`src/rtl/ddr_bank_responder_if.sv`:
```
// Command/response bundle between the controller command path and the bank responder.
// Handshake: the master presents one command per cycle with cmd_valid (no back-pressure);
// exactly one of cmd_ack/viol pulses in the following cycle for every valid command.
interface ddr_bank_responder_if;
  logic        cmd_valid;
  logic [2:0]  cmd;
  logic [1:0]  bg_addr;
  logic [1:0]  ba_addr;
  logic [14:0] row_addr;
  logic        cmd_ack;
  logic        viol;
  logic [2:0]  viol_code;
  logic        rd_go;
  logic        wr_go;
  logic [3:0]  cas_bank;
  logic [14:0] cas_row;
  logic [15:0] bank_open;
  logic [31:0] dbg_bank_state;

  modport master (
    output cmd_valid, cmd, bg_addr, ba_addr, row_addr,
    input  cmd_ack, viol, viol_code, rd_go, wr_go, cas_bank, cas_row, bank_open, dbg_bank_state
  );

  modport slave (
    input  cmd_valid, cmd, bg_addr, ba_addr, row_addr,
    output cmd_ack, viol, viol_code, rd_go, wr_go, cas_bank, cas_row, bank_open, dbg_bank_state
  );
endinterface

```
`src/rtl/ddr_bank_responder.sv`:
```
// 16-bank DDR command responder: tracks bank state/rows and flags tRRD/tRCD/tRAS/tRP violations.
// Optional DDR_PREA_EN enables cmd 5 (PREA, precharge all); otherwise cmd 5 is reserved.
module ddr_bank_responder #(
  parameter int unsigned T_RRD = 4,
  parameter int unsigned T_RCD = 16,
  parameter int unsigned T_RAS = 39,
  parameter int unsigned T_RP  = 16
) (
  input  logic                       CK_t,
  input  logic                       reset,
  ddr_bank_responder_if.slave        bus
);
  typedef enum logic [1:0] {
    BANK_IDLE        = 2'd0,
    BANK_ACTIVATING  = 2'd1,
    BANK_ACTIVE      = 2'd2,
    BANK_PRECHARGING = 2'd3
  } bank_state_e;

  localparam logic [2:0] CMD_NOP  = 3'd0;
  localparam logic [2:0] CMD_ACT  = 3'd1;
  localparam logic [2:0] CMD_PRE  = 3'd2;
  localparam logic [2:0] CMD_RD   = 3'd3;
  localparam logic [2:0] CMD_WR   = 3'd4;
  localparam logic [2:0] CMD_PREA = 3'd5;

  localparam logic [5:0] RRD_MIN  = 6'(T_RRD);
  localparam logic [5:0] RCD_LOAD = 6'(T_RCD - 1);
  localparam logic [5:0] RAS_LOAD = 6'(T_RAS - 1);
  localparam logic [5:0] RP_LOAD  = 6'(T_RP - 1);

  bank_state_e state_q [16], state_d [16];
  logic [5:0]  cnt_q   [16], cnt_d   [16];
  logic [5:0]  ras_q   [16], ras_d   [16];
  logic [14:0] row_q   [16], row_d   [16];
  logic [5:0]  rrd_q, rrd_d;
  logic        ack_q, ack_d, viol_q, viol_d, rd_q, rd_d, wr_q, wr_d;
  logic [2:0]  code_q, code_d, code;
  logic [3:0]  cas_bank_q, cas_bank_d;
  logic [14:0] cas_row_q, cas_row_d;
  logic [3:0]  bank;
  logic        tgt_open;
`ifdef DDR_PREA_EN
  logic        prea_blocked;
`endif

  assign bank     = {bus.bg_addr, bus.ba_addr};
  assign tgt_open = (state_q[bank] == BANK_ACTIVATING) || (state_q[bank] == BANK_ACTIVE);

  always_comb begin
    state_d    = state_q;
    cnt_d      = cnt_q;
    ras_d      = ras_q;
    row_d      = row_q;
    rrd_d      = (rrd_q == 6'd63) ? rrd_q : rrd_q + 6'd1;
    ack_d      = 1'b0;
    viol_d     = 1'b0;
    code_d     = 3'd0;
    rd_d       = 1'b0;
    wr_d       = 1'b0;
    cas_bank_d = 4'd0;
    cas_row_d  = 15'd0;
    code       = 3'd0;
`ifdef DDR_PREA_EN
    prea_blocked = 1'b0;
`endif
    // Free-running timers first; a command to a bank below overrides its update.
    for (int b = 0; b < 16; b++) begin
      if (cnt_q[b] != 6'd0) cnt_d[b] = cnt_q[b] - 6'd1;
      if (ras_q[b] != 6'd0) ras_d[b] = ras_q[b] - 6'd1;
      if (state_q[b] == BANK_ACTIVATING  && cnt_q[b] == 6'd0) state_d[b] = BANK_ACTIVE;
      if (state_q[b] == BANK_PRECHARGING && cnt_q[b] == 6'd0) state_d[b] = BANK_IDLE;
    end
    if (bus.cmd_valid) begin
      case (bus.cmd)
        CMD_NOP: ;
        CMD_ACT: begin
          if (rrd_q < RRD_MIN) code = 3'd1;
          else if (state_q[bank] == BANK_PRECHARGING && cnt_q[bank] != 6'd0) code = 3'd2;
          else if (tgt_open) code = 3'd3;
          else begin
            state_d[bank] = BANK_ACTIVATING;
            cnt_d[bank]   = RCD_LOAD;
            ras_d[bank]   = RAS_LOAD;
            row_d[bank]   = bus.row_addr;
            rrd_d         = 6'd1;
          end
        end
        CMD_RD, CMD_WR: begin
          if (state_q[bank] == BANK_ACTIVATING && cnt_q[bank] != 6'd0) code = 3'd4;
          else if (!tgt_open) code = 3'd5;
          else begin
            rd_d       = (bus.cmd == CMD_RD);
            wr_d       = (bus.cmd == CMD_WR);
            cas_bank_d = bank;
            cas_row_d  = row_q[bank];
          end
        end
        CMD_PRE: begin
          // PRE to a closed bank is a harmless NOP and leaves its tRP timer running.
          if (tgt_open) begin
            if (ras_q[bank] != 6'd0) code = 3'd6;
            else begin
              state_d[bank] = BANK_PRECHARGING;
              cnt_d[bank]   = RP_LOAD;
            end
          end
        end
`ifdef DDR_PREA_EN
        CMD_PREA: begin
          for (int b = 0; b < 16; b++)
            if ((state_q[b] == BANK_ACTIVATING || state_q[b] == BANK_ACTIVE) && ras_q[b] != 6'd0)
              prea_blocked = 1'b1;
          if (prea_blocked) code = 3'd6;
          else begin
            for (int b = 0; b < 16; b++)
              if (state_q[b] == BANK_ACTIVATING || state_q[b] == BANK_ACTIVE) begin
                state_d[b] = BANK_PRECHARGING;
                cnt_d[b]   = RP_LOAD;
              end
          end
        end
`endif
        default: code = 3'd7;
      endcase
      // A rejected command must not disturb any bank or the tRRD reference.
      if (code != 3'd0) begin
        state_d = state_q;
        row_d   = row_q;
        for (int b = 0; b < 16; b++) begin
          cnt_d[b] = (cnt_q[b] != 6'd0) ? cnt_q[b] - 6'd1 : 6'd0;
          ras_d[b] = (ras_q[b] != 6'd0) ? ras_q[b] - 6'd1 : 6'd0;
          if (state_q[b] == BANK_ACTIVATING  && cnt_q[b] == 6'd0) state_d[b] = BANK_ACTIVE;
          if (state_q[b] == BANK_PRECHARGING && cnt_q[b] == 6'd0) state_d[b] = BANK_IDLE;
        end
        rrd_d = (rrd_q == 6'd63) ? rrd_q : rrd_q + 6'd1;
      end
      ack_d  = (code == 3'd0);
      viol_d = (code != 3'd0);
      code_d = code;
    end
  end

  always_ff @(posedge CK_t) begin
    if (reset) begin
      state_q    <= '{default: BANK_IDLE};
      cnt_q      <= '{default: '0};
      ras_q      <= '{default: '0};
      row_q      <= '{default: '0};
      rrd_q      <= 6'd63;
      ack_q      <= 1'b0;
      viol_q     <= 1'b0;
      code_q     <= 3'd0;
      rd_q       <= 1'b0;
      wr_q       <= 1'b0;
      cas_bank_q <= 4'd0;
      cas_row_q  <= 15'd0;
    end else begin
      state_q    <= state_d;
      cnt_q      <= cnt_d;
      ras_q      <= ras_d;
      row_q      <= row_d;
      rrd_q      <= rrd_d;
      ack_q      <= ack_d;
      viol_q     <= viol_d;
      code_q     <= code_d;
      rd_q       <= rd_d;
      wr_q       <= wr_d;
      cas_bank_q <= cas_bank_d;
      cas_row_q  <= cas_row_d;
    end
  end

  always_comb begin
    for (int b = 0; b < 16; b++) begin
      bus.bank_open[b]             = (state_q[b] == BANK_ACTIVATING) || (state_q[b] == BANK_ACTIVE);
      bus.dbg_bank_state[2*b +: 2] = state_q[b];
    end
  end

  assign bus.cmd_ack   = ack_q;
  assign bus.viol      = viol_q;
  assign bus.viol_code = code_q;
  assign bus.rd_go     = rd_q;
  assign bus.wr_go     = wr_q;
  assign bus.cas_bank  = cas_bank_q;
  assign bus.cas_row   = cas_row_q;
endmodule

```
`src/flat_wrapper.sv`:
```
// flat-port wrapper written by rule: the top's interface ports become plain ports
module ddr_bank_responder_flat 
#(
  parameter int unsigned T_RRD = 4,
  parameter int unsigned T_RCD = 16,
  parameter int unsigned T_RAS = 39,
  parameter int unsigned T_RP  = 16
)
  (CK_t, reset, bus_cmd_valid, bus_cmd, bus_bg_addr, bus_ba_addr, bus_row_addr, bus_cmd_ack, bus_viol, bus_viol_code, bus_rd_go, bus_wr_go, bus_cas_bank, bus_cas_row, bus_bank_open, bus_dbg_bank_state);
  ddr_bank_responder_if bus_i ();
  input  logic CK_t;
  input  logic reset;
  input wire logic [$bits(bus_i.cmd_valid)-1:0] bus_cmd_valid;
  input wire logic [$bits(bus_i.cmd)-1:0] bus_cmd;
  input wire logic [$bits(bus_i.bg_addr)-1:0] bus_bg_addr;
  input wire logic [$bits(bus_i.ba_addr)-1:0] bus_ba_addr;
  input wire logic [$bits(bus_i.row_addr)-1:0] bus_row_addr;
  output wire logic [$bits(bus_i.cmd_ack)-1:0] bus_cmd_ack;
  output wire logic [$bits(bus_i.viol)-1:0] bus_viol;
  output wire logic [$bits(bus_i.viol_code)-1:0] bus_viol_code;
  output wire logic [$bits(bus_i.rd_go)-1:0] bus_rd_go;
  output wire logic [$bits(bus_i.wr_go)-1:0] bus_wr_go;
  output wire logic [$bits(bus_i.cas_bank)-1:0] bus_cas_bank;
  output wire logic [$bits(bus_i.cas_row)-1:0] bus_cas_row;
  output wire logic [$bits(bus_i.bank_open)-1:0] bus_bank_open;
  output wire logic [$bits(bus_i.dbg_bank_state)-1:0] bus_dbg_bank_state;
  assign bus_i.cmd_valid = bus_cmd_valid;
  assign bus_i.cmd = bus_cmd;
  assign bus_i.bg_addr = bus_bg_addr;
  assign bus_i.ba_addr = bus_ba_addr;
  assign bus_i.row_addr = bus_row_addr;
  assign bus_cmd_ack = bus_i.cmd_ack;
  assign bus_viol = bus_i.viol;
  assign bus_viol_code = bus_i.viol_code;
  assign bus_rd_go = bus_i.rd_go;
  assign bus_wr_go = bus_i.wr_go;
  assign bus_cas_bank = bus_i.cas_bank;
  assign bus_cas_row = bus_i.cas_row;
  assign bus_bank_open = bus_i.bank_open;
  assign bus_dbg_bank_state = bus_i.dbg_bank_state;
  ddr_bank_responder #(.T_RRD(T_RRD), .T_RCD(T_RCD), .T_RAS(T_RAS), .T_RP(T_RP)) u_core (.CK_t(CK_t), .reset(reset), .bus(bus_i));
endmodule
```
`config.mk`:
```
export PLATFORM = ihp-sg13g2
export DESIGN_NAME = ddr_bank_responder_flat
export DESIGN_NICKNAME = d
export VERILOG_FILES = /design/src/rtl/ddr_bank_responder_if.sv /design/src/rtl/ddr_bank_responder.sv /design/src/flat_wrapper.sv
export SDC_FILE = /design/constraint.sdc
export NUM_CORES = 1
export LEC_CHECK = 0
export ABC_CLOCK_PERIOD_IN_PS = 1710
export BUFFER_PORTS_ARGS = -buffer_cell sg13g2_buf_4
export CORE_ASPECT_RATIO = 0.7
export CORE_MARGIN = 20
export CORE_UTILIZATION = 56
export DETAILED_ROUTE_END_ITERATION = 8
export PLACE_DENSITY_LB_ADDON = 0.2
export SETUP_SLACK_MARGIN = 0.05
export SLEW_MARGIN = 10
export SYNTH_ARGS = -nofsm -noshare
export SYNTH_HDL_FRONTEND = slang
export SYNTH_SLANG_ARGS = --single-unit
export TNS_END_PERCENT = 30
```
`constraint.sdc`:
```
create_clock -name CK_t -period 1.71 [get_ports CK_t]
set_input_delay 0.171 -clock CK_t [delete_from_list [all_inputs] [get_ports CK_t]]
set_output_delay 0.171 -clock CK_t [all_outputs]
set_load 0.02 [all_outputs]
```
After elaboration in Yosys (flattened, before gate mapping)
Index checks and enable logic that the tools add are counted.
{ "op_classes": {"n_addsub": 33, "n_lt_le_gt_ge": 3, "n_eq_ne": 56, "n_mux": 153, "bitwise": 17, "n_reduce_logical": 109} }
{ "op_table": {"columns": ["operator", "n"], "rows": [
  ["$mux 96", 13],
  ["$mux 6", 76],
  ["$bwmux 240", 1],
  ["$mux 32", 7],
  ["$reduce_bool 6->1", 34],
  ["$pmux 96 s2", 1],
  ["$sub 6x1->6 const B", 32],
  ["$logic_not 6->1", 16],
  ["$mux 2", 36],
  ["$eq 2x2->1 const B", 34],
  ["$or 64x64->64", 1],
  ["$pmux 32 s2", 1],
  ["$bmux 15 s4", 1],
  ["$demux 15 s4", 1],
  ["$and 48x48->48", 1],
  ["$bmux 6 s4", 2],
  ["$not 48->48", 1],
  ["$or 48x48->48", 1],
  ["$mux 15", 3],
  ["$logic_and 1x1->1", 35],
  ["$eq 2x1->1 const B", 17],
  ["$and 32x32->32", 1],
  ["$not 32->32", 1],
  ["$or 32x32->32", 1],
  ["24 further kinds", 54]
]} }
{ "totals": {"regBits": 496, "in_bits": 25, "out_inout_bits": 74, "elab_cells": 443} }

Logic depth before layout (Yosys ltp)
{ "logic_depth": {"word_depth": 14, "depth_mapped": 15, "depth_no_buf": 7} }

Least setup slack after synthesis
OpenSTA, ideal clock, no wires.
{ "synth_path": {"kind": "flip-flop to flip-flop", "start": "reg u_core.cnt_q[54] (netlist bit)", "end": "reg u_core.row_q[112] (netlist bit)", "setup_time_ns": 0.118, "arrival_ns": 1.713, "setup_slack_ns": -0.121, "path_stages_with_launch": 14, "n_path_buf": 6, "synth_period_minus_slack_ns": 1.831, "path_cell_list": "dfrbpq_1 > buf_2 > or4_1 > buf_4 > or3_1 > a221oi_1 > nand4_1 > o21ai_1 > buf_8 > buf_16 > nand4_1 > buf_4 > buf_16 > mux2_1"} }
{ "synth_via": {"elab_chain_cells": 12, "word_cells_on_any_way": 15, "classes_between": "mux: 8; bitwise: 2; reduce/logical: 5"} }
{ "synth_rtl": {"columns": ["element", "line_no", "text"], "rows": [
  ["from (decl)", "ddr_bank_responder.sv:33", "logic [5:0] cnt_q [16], cnt_d [16];"],
  ["from (signal assigned)", "ddr_bank_responder.sv:160", "cnt_q <= cnt_d;"],
  ["$bmux 6 s4 (*)", "ddr_bank_responder.sv:79, ddr_bank_responder.sv:90", null],
  ["$mux 6 (not written as such) (*) (2 in a row)", "ddr_bank_responder.sv:79, ddr_bank_responder.sv:90", null],
  ["$reduce_bool 6->1 (*)", "ddr_bank_responder.sv:79, ddr_bank_responder.sv:90", null],
  ["$logic_and 1x1->1", "ddr_bank_responder.sv:79", "else if (state_q[bank] == BANK_PRECHARGING && cnt_q[bank] != 6'd0) code = 3'd2;"],
  ["$mux 3", "ddr_bank_responder.sv:79", null],
  ["$mux 3", "ddr_bank_responder.sv:78", "if (rrd_q < RRD_MIN) code = 3'd1;"],
  ["$pmux 3 s4", "ddr_bank_responder.sv:75", "case (bus.cmd)"],
  ["$mux 3", "ddr_bank_responder.sv:74", "if (bus.cmd_valid) begin"],
  ["$reduce_bool 3->1", "ddr_bank_responder.sv:127", "if (code != 3'd0) begin"],
  ["$not 1->1 (no source line)", null, null],
  ["$reduce_and 6->1 (no source line) (*)", null, null],
  ["to (signal assigned)", "ddr_bank_responder.sv:162", "row_q <= row_d;"],
  ["to (decl)", "ddr_bank_responder.sv:35", "logic [14:0] row_q [16], row_d [16];"]
]} }
Every way passes the cells marked *; elsewhere a longest branch is shown, timed or not. The select of a mux whose other input is x is not followed.
A chain may end at the register's enable or synchronous reset.

Worst setup path after layout
{ "layout_path": {"start": "reg u_core.cnt_q[45] (netlist bit)", "end": "reg u_core.row_q[16] (netlist bit)"} }
The elaborated chain is that of the path after synthesis.

==> results_dict.tcl <==
set metrics [dict create \
    outcome "finished with violations" \
    failed_checks "fanout limit, setup timing" \
    leakagePower_nw 1958 \
    io-pin-count 99 \
    drt_pass1_iterations 5 \
    fin_crit_ns 2.129 \
    cts_num_sinks 496 \
    coreArea_um2 85000 \
    n_antenna_cell 0 \
    startpoint_type "flop" \
    finalCritPeriodShare 1.245 \
    clk_latency_ns 0.32 \
    die_area_um2 112000 \
    drtIter0Drc 1235 \
    crit_type "flop to flop" \
    drtAntennaViolNets 0 \
    nets 3550 \
    ys.flop_type "dfrbpq_1" \
    holdBufCountCts 0 \
    clk_pin_slew_ns 0.02 \
    vias_per_cell 6.020 \
    start_util 0.5699 \
    cts_tree "done" \
    crit_fanout 8 \
    max_freq_mhz 469.8 \
    dp_hpwl_mm 80.69 \
    grt_pass1_vias 21830 \
    ys_types 40 \
    maxCapViolations 0 \
    timing.hold.ws_ns 0.1476 \
    clock_path_buffers 3 \
    timing.final.ws_setup_ns -0.4187 \
    syn_area_per_cell_um2 19.06 \
    antenna_found_initial 0 \
    drv_fanout 1 \
    hold_viol_final 0 \
    root_buffer "buf_16" \
    tightest_slew_ns 0.5074 \
    relSlewSlack 0.7976 \
    cts_made_buffers 79 \
    wirelength_mm 106.1 \
    synth.cell_area_um2 48440 \
    n_tap_cell 0 \
    drc 0 \
    die_y_um 286.1 \
    skew_ns 0.006964 \
    hold_path_class "input port to flop" \
    areaGrowthSynthToFinish_pct 26.68 \
    ir_drop_mv 28.55 \
    arrival_ns 2.33 \
    syn-instance-count 2541 \
    yosysTopAreaCell "dfrbpq_1" \
    grt_pass1_wl_mm 157.8 \
    drive_above_1_share 0.1311 \
    setup_violations 483 \
    endpoint_kind "flop" \
    grt_max_degree 17 \
    yosysTopAreaCellShare 0.5016 \
    row_count 64 \
    synth_area_leaders "dfrbpq_1, mux2_1, mux4_1" \
    yosys_register_bits 496 \
    wire_per_inst_um 30.11 \
    rsz0062_at_grt "true" \
    grt_usage 0.1194 \
    power_density_nw_per_um2 569.8 \
    pre_cts_ws_ns -0.7539 \
    io_buffers 98 \
    finalMaxSlewViolations 0 \
    die_w_um 391.5 \
    synthTopCellsByCount "dfrbpq_1, nor2b_1, mux2_1" \
    synth_most_common_cell "dfrbpq_1" \
    ys_seq_area_frac 0.5016 \
    worst_ep_required_time_ns 1.91 \
    yosys_warnings 1 \
    gp_congestion 0.5153 \
    grt_overflow_total 0 \
    vias 21220 \
    cts_max_level 4 \
]
-- flip-flops by register name, indices dropped and copies added, names as in the netlist, 3 cells and up --
name,flops
u_core.cnt_q,96
u_core.bus.dbg_bank_state,32
u_core.bus.cas_row,15
u_core.ras_q,96
u_core.bus.cas_bank,4
u_core.row_q,240
u_core.rrd_q,6
u_core.bus.viol_code,3
-- report_power, final --
group	internal, mW	switching (mW)
logic	2.87	3.72
registers	17.5	0.457
clock network	6.88	3.54
-- cells in the final DEF, fill, tap and decap left out, drive strengths merged, types with 29 or more instances in the layout --
cell type / Yosys / routed
nor2: 102 / 102
dfrbpq: 496 / 496
nand3: 84 / 84
inv: 36 / 36
mux4: 83 / 83
nand2: 92 / 92
and2: 57 / 57
xor2: 30 / 30
nor4: 62 / 62
buf: 328 / 818
nand4: 29 / 29
xnor2: 38 / 38
a21oi: 102 / 102
tiehi: 1 / 496
o21ai: 149 / 149
mux2: 248 / 248
nor2b: 318 / 318
nand2b: 44 / 44
nor3: 151 / 151
-- timing repair --
| item | in CTS | in global routing |
|---|---|---|
| gates resized for setup | 94 | 70 |
| endpoints found under the setup margin | 496 | 496 |
| setup buffers | 24 | 25 |
| pin swaps | 66 | 36 |
-- kinds of logic after synthesis --
kind of cell	count (synthesis)	synth area share
simple gates	997	0.1898
flops	496	0.5016
mux	331	0.1582
buf+inv	365	0.07427
compound gates	283	0.05558
xor+xnor	68	0.02038
other cells	1	0.0001498
-- layer usage --
metal | part of all wire | track usage | vias to the layer above | wire (µm)
Metal1 | - | - | 10720 | -
Metal2 | 0.50 | 0.2753 | 9833 | 53360
Metal3 | 0.46 | 0.2042 | 636 | 48490
Metal4 | 0.037 | 0.004209 | 30 | 3885
Metal5 | 0.0036 | 0.001268 | - | 387
-- through the flow --
| step | instances | instance area [µm²] | util | setup TNS, ns | power, mW |
|---|---|---|---|---|---|
| floorplan | 3036 | 52350 | - | -7.861 | 22.79 |
| global placement | 3398 | 55850 | 0.6571 | -194.23 | 23.82 |
| finish | 3525 | 61370 | 0.7220 | -131.30 | 34.97 |
| CTS | 3503 | 60520 | 0.7120 | -100.10 | 34.72 |
| global route | 3525 | 61370 | 0.7220 | -171.54 | 36.07 |
| detailed placement | 3398 | 55850 | 0.6571 | -220.49 | 24.20 |
-- area by class of cell --
type / instances / area (µm²)
fill: 3520 / 23630
sequential: 496 / 24310
multi-input combinational: 1679 / 21030
timing repair buffer: 737 / 8557
inverter: 36 / 197.8
clock buffer: 81 / 3674
tie: 496 / 3600
-- worst paths after layout --
check,from,end,slack (ns),cells past startpoint
max,u_core.cnt_q[45]$_SDFF_PP0_,u_core.row_q[16]$_SDFFE_PP0P_,-0.42,14
min,bus_cmd[2],u_core.bus.viol_code[1]$_SDFF_PP0_,0.15,3
max reg2reg,u_core.cnt_q[45]$_SDFF_PP0_,u_core.row_q[16]$_SDFFE_PP0P_,-0.42,14
min reg2reg,u_core.ras_q[78]$_SDFF_PP0_,u_core.ras_q[78]$_SDFF_PP0_,0.31,1
-- critical path, cell delays in order, from the launching register on --
cell	delay (ns)
dfrbpq_1	0.17
or4_1	0.28
nor4_2	0.15
buf_2	0.12
or4_1	0.10
nand4_1	0.13
buf_2	0.12
o21ai_1	0.12
buf_4	0.15
buf_8	0.08
nand4_1	0.15
buf_4	0.14
buf_16	0.08
buf_16	0.08
mux2_1	0.13
(Power assumes the default switching activity.)
